`src/rtl/pixel_scanner_pkg.sv`:
```
// Shared types and defaults for the pixel scanner and its downstream users.
// Provides the coordinate type and the sideband tag carried alongside each ray.
package pixel_scanner_pkg;

    localparam int H_RES_DEFAULT   = 800;
    localparam int V_RES_DEFAULT   = 600;
    localparam int RAY_GEN_LATENCY = 4;

    typedef logic [9:0] pixel_coord_t;

    typedef struct packed {
        logic         valid;
        pixel_coord_t x;
        pixel_coord_t y;
        logic         first;
        logic         last;
        logic         eof;
    } ray_tag_t;

endpackage

```
`src/rtl/pixel_scanner_if.sv`:
```
// Scanner output bundle: sample request to the ray generator and the
// latency-matched tag presented alongside the generated ray.
interface pixel_scanner_if;
    import pixel_scanner_pkg::*;

    pixel_coord_t pixel_x;
    pixel_coord_t pixel_y;
    logic         pix_valid;
    logic         tag_valid;
    pixel_coord_t tag_x;
    pixel_coord_t tag_y;
    logic         tag_first;
    logic         tag_last;
    logic         frame_done;

    modport master (
        output pixel_x, pixel_y, pix_valid,
        output tag_valid, tag_x, tag_y, tag_first, tag_last, frame_done
    );

    modport slave (
        input pixel_x, pixel_y, pix_valid,
        input tag_valid, tag_x, tag_y, tag_first, tag_last, frame_done
    );
endinterface

```
`src/rtl/stall_delay_line.sv`:
```
// Enable-gated shift register of DEPTH stages for an arbitrary payload type.
// Holds all stages while en is low; async active-low reset clears every stage.
module stall_delay_line #(
    parameter int  DEPTH = 4,
    parameter type T     = logic
) (
    input  logic clk,
    input  logic rst_n,
    input  logic en,
    input  T     din,
    output T     dout
);

    T stage [DEPTH];

    always_ff @(posedge clk or negedge rst_n) begin
        if (!rst_n) begin
            for (int i = 0; i < DEPTH; i++) stage[i] <= '0;
        end else if (en) begin
            stage[0] <= din;
            for (int i = 1; i < DEPTH; i++) stage[i] <= stage[i-1];
        end
    end

    assign dout = stage[DEPTH-1];

endmodule

```
`src/rtl/pixel_scanner.sv`:
```
// Raster-order frame sequencer feeding the ray generator, with a stall-aware
// tag delay line. Define PIXEL_SCANNER_LOOP_EN for continuous back-to-back frames.
//
//   state    | meaning
//   ---------+-----------------------------------------------------------
//   ST_IDLE  | waiting for start; counters at zero
//   ST_SCAN  | issuing one sample per enabled cycle in raster order
//   ST_DRAIN | flushing RAY_LATENCY cycles so the final tag reaches output
module pixel_scanner
    import pixel_scanner_pkg::*;
#(
    parameter int H_RES             = H_RES_DEFAULT,
    parameter int V_RES             = V_RES_DEFAULT,
    parameter int SAMPLES_PER_PIXEL = 4,
    parameter int RAY_LATENCY       = RAY_GEN_LATENCY
) (
    input  logic            clk,
    input  logic            rst_n,
    input  logic            stall,
    input  logic            start,
    output logic            busy,
    pixel_scanner_if.master scan
);

    localparam int SW = (SAMPLES_PER_PIXEL > 1) ? $clog2(SAMPLES_PER_PIXEL) : 1;
    localparam int DW = (RAY_LATENCY > 1) ? $clog2(RAY_LATENCY) : 1;

    localparam logic [SW-1:0] S_LAST = SW'(SAMPLES_PER_PIXEL - 1);
    localparam pixel_coord_t  X_LAST = pixel_coord_t'(H_RES - 1);
    localparam pixel_coord_t  Y_LAST = pixel_coord_t'(V_RES - 1);
    localparam logic [DW-1:0] D_LOAD = DW'(RAY_LATENCY - 1);

    localparam logic [1:0] ST_IDLE  = 2'd0;
    localparam logic [1:0] ST_SCAN  = 2'd1;
    localparam logic [1:0] ST_DRAIN = 2'd2;

    logic [1:0]    state;
    logic [SW-1:0] s_cnt;
    pixel_coord_t  x_cnt;
    pixel_coord_t  y_cnt;
    logic [DW-1:0] drain_cnt;

    logic     en;
    logic     s_wrap;
    logic     x_wrap;
    logic     frame_end;
    ray_tag_t tag_in;
    ray_tag_t tag_out;

    assign en        = ~stall;
    assign s_wrap    = (s_cnt == S_LAST);
    assign x_wrap    = s_wrap && (x_cnt == X_LAST);
    assign frame_end = x_wrap && (y_cnt == Y_LAST);

    always_ff @(posedge clk or negedge rst_n) begin
        if (!rst_n) begin
            state     <= ST_IDLE;
            s_cnt     <= '0;
            x_cnt     <= '0;
            y_cnt     <= '0;
            drain_cnt <= '0;
        end else if (en) begin
            case (state)
                ST_IDLE: begin
                    if (start) begin
                        state <= ST_SCAN;
                        s_cnt <= '0;
                        x_cnt <= '0;
                        y_cnt <= '0;
                    end
                end
                ST_SCAN: begin
                    if (frame_end) begin
                        s_cnt <= '0;
                        x_cnt <= '0;
                        y_cnt <= '0;
`ifdef PIXEL_SCANNER_LOOP_EN
                        state <= ST_SCAN;
`else
                        state     <= ST_DRAIN;
                        drain_cnt <= D_LOAD;
`endif
                    end else if (x_wrap) begin
                        s_cnt <= '0;
                        x_cnt <= '0;
                        y_cnt <= y_cnt + 10'd1;
                    end else if (s_wrap) begin
                        s_cnt <= '0;
                        x_cnt <= x_cnt + 10'd1;
                    end else begin
                        s_cnt <= s_cnt + SW'(1);
                    end
                end
                ST_DRAIN: begin
                    // Terminal count marks the cycle the final tag is presented.
                    if (drain_cnt == '0) state <= ST_IDLE;
                    else                 drain_cnt <= drain_cnt - DW'(1);
                end
                default: state <= ST_IDLE;
            endcase
        end
    end

    always_comb begin
        tag_in = '0;
        if (state == ST_SCAN) begin
            tag_in.valid = 1'b1;
            tag_in.x     = x_cnt;
            tag_in.y     = y_cnt;
            tag_in.first = (s_cnt == '0);
            tag_in.last  = s_wrap;
            tag_in.eof   = frame_end;
        end
    end

    stall_delay_line #(
        .DEPTH (RAY_LATENCY),
        .T     (ray_tag_t)
    ) u_tag_dly (
        .clk   (clk),
        .rst_n (rst_n),
        .en    (en),
        .din   (tag_in),
        .dout  (tag_out)
    );

    assign busy            = (state != ST_IDLE);
    assign scan.pixel_x    = x_cnt;
    assign scan.pixel_y    = y_cnt;
    assign scan.pix_valid  = (state == ST_SCAN);
    assign scan.tag_valid  = tag_out.valid;
    assign scan.tag_x      = tag_out.x;
    assign scan.tag_y      = tag_out.y;
    assign scan.tag_first  = tag_out.first;
    assign scan.tag_last   = tag_out.last;
    assign scan.frame_done = tag_out.valid & tag_out.eof;

endmodule

```
`src/flat_wrapper.sv`:
```
// flat-port wrapper written by rule: the top's interface ports become plain ports
module pixel_scanner_flat import pixel_scanner_pkg::*;
#(
    parameter int H_RES             = H_RES_DEFAULT,
    parameter int V_RES             = V_RES_DEFAULT,
    parameter int SAMPLES_PER_PIXEL = 4,
    parameter int RAY_LATENCY       = RAY_GEN_LATENCY
)
  (clk, rst_n, stall, start, busy, scan_pixel_x, scan_pixel_y, scan_pix_valid, scan_tag_valid, scan_tag_x, scan_tag_y, scan_tag_first, scan_tag_last, scan_frame_done);
  pixel_scanner_if scan_i ();
  input  logic clk;
  input  logic rst_n;
  input  logic stall;
  input  logic start;
  output logic busy;
  output wire logic [$bits(scan_i.pixel_x)-1:0] scan_pixel_x;
  output wire logic [$bits(scan_i.pixel_y)-1:0] scan_pixel_y;
  output wire logic [$bits(scan_i.pix_valid)-1:0] scan_pix_valid;
  output wire logic [$bits(scan_i.tag_valid)-1:0] scan_tag_valid;
  output wire logic [$bits(scan_i.tag_x)-1:0] scan_tag_x;
  output wire logic [$bits(scan_i.tag_y)-1:0] scan_tag_y;
  output wire logic [$bits(scan_i.tag_first)-1:0] scan_tag_first;
  output wire logic [$bits(scan_i.tag_last)-1:0] scan_tag_last;
  output wire logic [$bits(scan_i.frame_done)-1:0] scan_frame_done;
  assign scan_pixel_x = scan_i.pixel_x;
  assign scan_pixel_y = scan_i.pixel_y;
  assign scan_pix_valid = scan_i.pix_valid;
  assign scan_tag_valid = scan_i.tag_valid;
  assign scan_tag_x = scan_i.tag_x;
  assign scan_tag_y = scan_i.tag_y;
  assign scan_tag_first = scan_i.tag_first;
  assign scan_tag_last = scan_i.tag_last;
  assign scan_frame_done = scan_i.frame_done;
  pixel_scanner #(.H_RES(H_RES), .V_RES(V_RES), .SAMPLES_PER_PIXEL(SAMPLES_PER_PIXEL), .RAY_LATENCY(RAY_LATENCY)) u_core (.clk(clk), .rst_n(rst_n), .stall(stall), .start(start), .busy(busy), .scan(scan_i));
endmodule
```
`config.mk`:
```
export PLATFORM = ihp-sg13g2
export DESIGN_NAME = pixel_scanner_flat
export DESIGN_NICKNAME = d
export VERILOG_FILES = /design/src/rtl/pixel_scanner_pkg.sv /design/src/rtl/pixel_scanner_if.sv /design/src/rtl/stall_delay_line.sv /design/src/rtl/pixel_scanner.sv /design/src/flat_wrapper.sv
export SDC_FILE = /design/constraint.sdc
export NUM_CORES = 1
export LEC_CHECK = 0
export ABC_AREA = 1
export BUFFER_PORTS_ARGS = -buffer_cell sg13g2_buf_2
export CAP_MARGIN = 40
export CORE_ASPECT_RATIO = 2
export CORE_MARGIN = 20
export CORE_UTILIZATION = 27
export CTS_CLUSTER_DIAMETER = 150
export DETAILED_ROUTE_END_ITERATION = 7
export GPL_TIMING_DRIVEN = 0
export PLACE_DENSITY = 0.42
export SYNTH_ARGS = -nofsm -noshare
export SYNTH_HDL_FRONTEND = slang
export SYNTH_SLANG_ARGS = --single-unit
```
`constraint.sdc`:
```
create_clock -name clk -period 1.3 [get_ports clk]
set_clock_uncertainty 0.2 [all_clocks]
set_input_delay 0.13 -clock clk [delete_from_list [all_inputs] [get_ports clk]]
set_output_delay 0.13 -clock clk [all_outputs]
set_load 0.005 [all_outputs]
```
==> impl_metrics.ini, run 1 <==
[outcome]
status = complete, but fails checks
violations = negative hold slack, max-fanout violations, negative setup slack

[logic_synthesis]
syn-instance-count = 547
synth_top_area_share = 0.6424
synth-seq-area-share = 0.6424
syn_area_sq_um = 9304
synth_cell_type_count = 24
avgSynthCellArea_sq_um = 17.01
yosysTopAreaCell = dfrbpq_1
ys_seq_elements = 122
synth_area_leaders = dfrbpq_1, o21ai_1, nand2_1
synth_warnings = 1
syn_nets = 551

[detailed_routing]
firstDrtPassIters = 4
drt_iter0_drc = 114
post_drt_wl_per_cell_microns = 25.25
num_vias = 4147
drc = 0
wirelength_microns = 18790
antenna_left = 0
vias_per_cell = 5.574

[clock_tree]
clock_sinks = 122
cts-buffers-inserted = 49
clockBufferDepth = 3
h-tree-depth = 5
cts_hold_buf = 3
clk_root_buffer_cell = buf_8
clk_latency_ns = 0.36
cts_tree = built
path_clk_slew_ns = 0.02

[worst_setup_path]
cp.required_ns = 1.34
cp.arrival_ns = 1.40
cp-end-kind = register
cp_num_buf_inv = 3
path_cells = nand2_2, nor2b_2, nand2_2, inv_2, nand2_2, nand2_2, nand2_2, buf_1, buf_8, o21ai_1, and2_1
crit_type = register to register
startpoint_type = register
cp_slowest_cell = dfrbpq_2
cp_top_family = simple AND/OR/NAND/NOR gates
r2r_slack_ns = -0.05
cp_slowest_stage_delay_ns = 0.19
cpMostUsedCell = nand2_2
path_max_fanout = 7

[flow_run]
maxCapViolCount = 0

[power_and_ir_drop]
switching_share = 0.1807
power_density_nw_per_um2 = 986.0
max-vdd-ir-drop_v = 0.007370
seqPwrFrac = 0.494
power.net_switching_mw = 2.185
power_leakage_nw = 1412
p_comb_frac = 0.085
clockPowerShare = 0.421
p_int_mw = 9.902

[die]
taps = 0
rows = 68
start_util = 0.2762
io_pins = 50
die_x_microns = 171.3
die_h_microns = 302.5
core_sq_um = 33680
dieArea_sq_um = 51810

[sta]
rsz0062_at_grt = true
fmax_mhz = 738.8
drv_slew = 0
tightest_slew_ns = 0.2772
relSlewSlack = 0.8894
fin_crit_sh = 1.041
drv_fanout = 1
fin_ws_ns = -0.05359
hold_viol = 10
min_period_ns = 1.354
final-setup-viol-count = 6
fin_hold_ws_ns = -0.1090
timing.setup.tns_ns = -0.2465

[global_routing]
antenna_found_initial = 0
overflow = 0
grt_pass1_vias = 4246
grt_pass1_wl_microns = 28720
grt_max_degree = 17
track_usage = 0.04990

[placed_design]
pre_cts_ws_ns = -0.4578
place_area_sq_um = 10080
place_hpwl_microns = 13870
gp_congestion = 0.4972
io_buffers = 49

[layout]
design_area_sq_um = 12260
fin_nets = 743
layout-drive-gt1-share = 0.2258
fill_cells = 2206
final_common_cell = buf_1
antenna_cells = 0
areaGrowthSynthToFinish_pct = 31.77
layout_common_cells = buf_1, dfrbpq_1, o21ai_1
fin_util = 0.3640
multi_input_area_sq_um = 2642
regArea_sq_um = 5997

[hold_path]
hold_class = input pin to register
synth_stat cells, drive strengths merged:
| cell type | n |
|---|---|
| dfrbpq | 122 |
| nand2 | 95 |
| o21ai | 87 |
| inv | 79 |
| nor2 | 46 |
| buf | 43 |
| a21oi | 38 |
| nand3 | 14 |
| nor3 | 7 |
| and2 | 4 |
| a21o | 3 |
| a22oi | 3 |
| nand4 | 2 |
| nor2b | 2 |
| nand2b | 1 |
| nand3b | 1 |
final cells by class:
| type | count | share of cell area |
|---|---|---|
| Timing Repair Buffer | 141 | 0.1029 |
| Sequential cell | 122 | 0.4891 |
| Multi-Input combinational cell | 303 | 0.2155 |
| Clock buffer | 50 | 0.1233 |
| Buffer | 43 | 0.02886 |
| Clock inverter | 6 | 0.002664 |
| Inverter | 79 | 0.03774 |
sequential cells by signal, indices dropped and copies added (netlist names):
name and count:
u_core.u_tag_dly.dout 24, u_core.scan.pixel_y 10, u_core.s_cnt 2, u_core.state 2, u_core.drain_cnt 2, u_core.scan.pixel_x 10
u_core.u_tag_dly.stage 72
power groups by stage:
stage                     Clock (mW)  Sequential [mW]  Combinational (mW)
after global routing            5.33             6.02                1.19
after CTS                       5.16             5.98                1.03
after global placement             0             6.02               0.861
after detailed placement           0             6.01               0.912
final                           5.09             5.97                1.03
after floorplan                    0             5.96               0.501
through the flow:
stage / power, mW / std cells / hold WS, ns
floorplan: 6.464 / 547 / 0.02701
global placement: 6.885 / 596 / 0.07561
detailed placement: 6.927 / 641 / 0.08079
CTS: 12.17 / 730 / -0.1302
global route: 12.53 / 744 / -0.1317
finish: 12.09 / 744 / -0.1090
worst reg2reg max path, stage delays in order (launching register included):
cell and delay (ns):
dfrbpq_2 0.19, nand2_2 0.06, nor2b_2 0.08, nand2_2 0.07, inv_2 0.04, nand2_2 0.08
nand2_2 0.05, nand2_2 0.09, buf_1 0.11, buf_8 0.09, o21ai_1 0.08, and2_1 0.10
per-layer routing:
| metal | wire, microns | vias to the layer above | global-route usage |
|---|---|---|---|
| Metal3 | 7267 | 70 | 0.06946 |
| Metal5 | 1 | - | 0 |
| Metal2 | 10930 | 1837 | 0.1367 |
| Metal1 | - | 2238 | - |
| Metal4 | 589 | 2 | 0 |
worst paths after layout:
path | start | to | cells past startpoint
setup / recovery | u_core.scan.pixel_x[1]$_DFFE_PN0P_ | u_core.scan.pixel_y[3]$_DFFE_PN0P_ | 11
hold / removal | stall | u_core.u_tag_dly.stage[87]$_DFFE_PN0N_ | 5
setup reg to reg | u_core.scan.pixel_x[1]$_DFFE_PN0P_ | u_core.scan.pixel_y[3]$_DFFE_PN0P_ | 11
hold reg to reg | u_core.u_tag_dly.dout[15]$_DFFE_PN0N_ | u_core.u_tag_dly.dout[15]$_DFFE_PN0N_ | 2
max in group asynchronous | rst_n | u_core.s_cnt[1]$_DFFE_PN0P_ | 4
min in group asynchronous | rst_n | u_core.u_tag_dly.stage[25]$_DFFE_PN0N_ | 3
kinds of logic after synthesis:
group,synth area share
AND/OR/NAND/NOR,0.1453
AO/OA/AOI/OAI,0.1295
flip-flops,0.6424
buffers and inverters,0.08288
timing repair:
| action | in CTS | in global routing |
|---|---|---|
| resized for setup | 43 | 23 |
| setup buffers | 30 | 16 |
| pin swaps | 12 | 16 |
| hold endpoints to repair | 19 | 9 |
| setup endpoints to repair | 38 | 43 |
No activity file was read; power rests on OpenSTA's default activity.
==> run 2: changes to the inputs <==
==> constraint.sdc (replaced) <==
create_clock -name clk -period 1.3 [get_ports clk]
set_clock_uncertainty 0.2 [all_clocks]
set_input_delay 0.13 -clock clk [delete_from_list [all_inputs] [get_ports clk]]
set_output_delay 0.13 -clock clk [all_outputs]
set_load 0.05 [all_outputs]
==> impl_metrics.ini, run 2 (synthesis gave the netlist of run 1 again) <==
[global_routing]
grt_pass1_vias = 4225
antenna_found_initial = 0
grt_pass1_wl_microns = 29180
overflow = 0
grt_max_degree = 17
track_usage = 0.05066

[power_and_ir_drop]
power_density_nw_per_um2 = 1005
max-vdd-ir-drop_v = 0.009093
power_leakage_nw = 1402

[die]
start_util = 0.2762
core_sq_um = 33680
dieArea_sq_um = 51810
rows = 68
taps = 0
die_h_microns = 302.5
die_x_microns = 171.3
io_pins = 50

[detailed_routing]
vias_per_cell = 5.529
highest_layer = Metal4
drt_iter0_drc = 192
metal4_length_microns = 546
firstDrtPassIters = 4
metal2_length_microns = 11110
num_vias = 4202
post_drt_wl_per_cell_microns = 25.21
route.metal3.wl_microns = 7505
antenna_left = 0
drc = 0
wirelength_microns = 19160

[clock_tree]
clk_root_buffer_cell = buf_8
clk_latency_ns = 0.36
path_clk_slew_ns = 0.02
clockBufferDepth = 3
h-tree-depth = 5
clock_sinks = 122
cts_tree = built
cts-buffers-inserted = 49

[hold_path]
hold_path_end = u_core.state[0]$_DFFE_PN0P_
hold_class = input pin to register
holdPathStages = 6
worstHoldStart = stall

[outcome]
violations = negative hold slack, max-fanout violations, negative setup slack
status = complete, but fails checks

[sta]
drv_slew = 0
min_period_ns = 1.333
drv_fanout = 1
final-setup-viol-count = 11
fin_crit_sh = 1.025
rsz0062_at_grt = true
relSlewSlack = 0.9014
fmax_mhz = 750.4
timing.setup.tns_ns = -0.2260
hold_viol = 1
tightest_slew_ns = 0.2472
fin_hold_ws_ns = -0.0005108
fin_ws_ns = -0.03254

[layout]
antenna_cells = 0
fill_cells = 2171
final_common_cell = buf_1
layout-drive-gt1-share = 0.2395
areaGrowthSynthToFinish_pct = 34.42
fin_nets = 758
regMostFlops = u_core.u_tag_dly.stage
largest_reg_flops = 72
layout_common_cells = buf_1, dfrbpq_1, o21ai_1

[worst_setup_path]
r2r_start = u_core.scan.pixel_y[0]$_DFFE_PN0P_
cp-end-kind = register
worstReg2RegEnd = u_core.scan.pixel_y[6]$_DFFE_PN0P_
cp_num_buf_inv = 2
crit_type = register to register
cp_slowest_stage_delay_ns = 0.21
cp_top_family = simple AND/OR/NAND/NOR gates
r2r_slack_ns = -0.03
cp.arrival_ns = 1.38
path_cells = nand2_2, nor3_2, nand3_1, buf_1, buf_2, nor2_2, o21ai_1, and2_1
startpoint_type = register
cp_slowest_cell = dfrbpq_2
reg2reg_depth = 8
path_max_fanout = 5
cp.required_ns = 1.35

[flow_run]
maxCapViolCount = 0

[placed_design]
io_buffers = 49
place_hpwl_microns = 13920
gp_congestion = 0.4989
## run 2: cell types whose count changed in the layout (fill, tap and decap cells not counted), moves of 3 or more
cell,before,now
buf_2,60,57
buf_1,114,126
dlygate4sd3_1,3,6
a21oi_2,1,5
dfrbpq_2,11,17
buf_4,1,4
dfrbpq_1,111,105
a21oi_1,37,33
## run 2: metrics by stage
stage            util  setup slack, ns  area [sq um]  cells  power [mW]
2_1_floorplan       -         -0.02266          9355    547       6.864
3_3_place_gp   0.2909          -0.8774          9800    596       7.301
3_5_place_dp   0.3004          -0.4560         10120    640       7.345
4_1_cts        0.3597         -0.02375         12110    733       12.61
5_1_grt        0.3713          -0.1275         12510    760       13.06
6_report       0.3713         -0.03254         12510    760       12.57
## run 2: worst min-delay path, cell delays in order
cell,delay [ns]
buf_2,0.07
inv_1,0.04
o21ai_1,0.06
nor2_2,0.06
inv_1,0.07
a22oi_1,0.08
## run 2: where the power goes
group | total [mW] | switching (mW) | internal [mW]
sequential | 5.96 | 0.171 | 5.79
combinational | 1.50 | 0.991 | 0.507
clock | 5.10 | 1.43 | 3.67
## run 2: worst max-delay path by stage
stage | start | end | slack [ns] | cells after the start
5_1_grt | u_core.scan.pixel_x[0]$_DFFE_PN0P_ | u_core.scan.pixel_y[9]$_DFFE_PN0P_ | -0.13 | 12
6_report | u_core.scan.pixel_y[0]$_DFFE_PN0P_ | u_core.scan.pixel_y[6]$_DFFE_PN0P_ | -0.03 | 8
4_1_cts | u_core.scan.pixel_x[0]$_DFFE_PN0P_ | u_core.scan.pixel_x[8]$_DFFE_PN0P_ | -0.02 | 9
2_1_floorplan | u_core.state[0]$_DFFE_PN0P_ | u_core.scan.pixel_x[2]$_DFFE_PN0P_ | -0.02 | 9
3_3_place_gp | rst_n | u_core.u_tag_dly.dout[7]$_DFFE_PN0N_ | -0.88 | 1
3_5_place_dp | u_core.state[0]$_DFFE_PN0P_ | u_core.u_tag_dly.stage[80]$_DFFE_PN0N_ | -0.46 | 9
## run 2: what timing repair did
item	in CTS	in global routing
pin swaps	18	15
hold endpoints to repair	21	11
hold buffers	4	2
cloned	0	0
setup endpoints to repair	44	40
setup buffers	34	25
resized for setup	35	34
## run 2: per-layer routing
layer   vias to the layer above  track usage
Metal1                     2261            -
Metal2                     1885       0.1370
Metal3                       56      0.07192
Metal4                        0            0
Metal5                        -            0
## run 2: final cells by class
type	instances	area, sq um	area share
Timing Repair Buffer	156	1415	0.1132
Multi-Input combinational cell	303	2685	0.2147
Clock inverter	6	32.66	0.002611
Inverter	79	479.0	0.03830
Clock buffer	51	1519	0.1214
Sequential cell	122	6007	0.4803
Buffer	43	368.3	0.02945
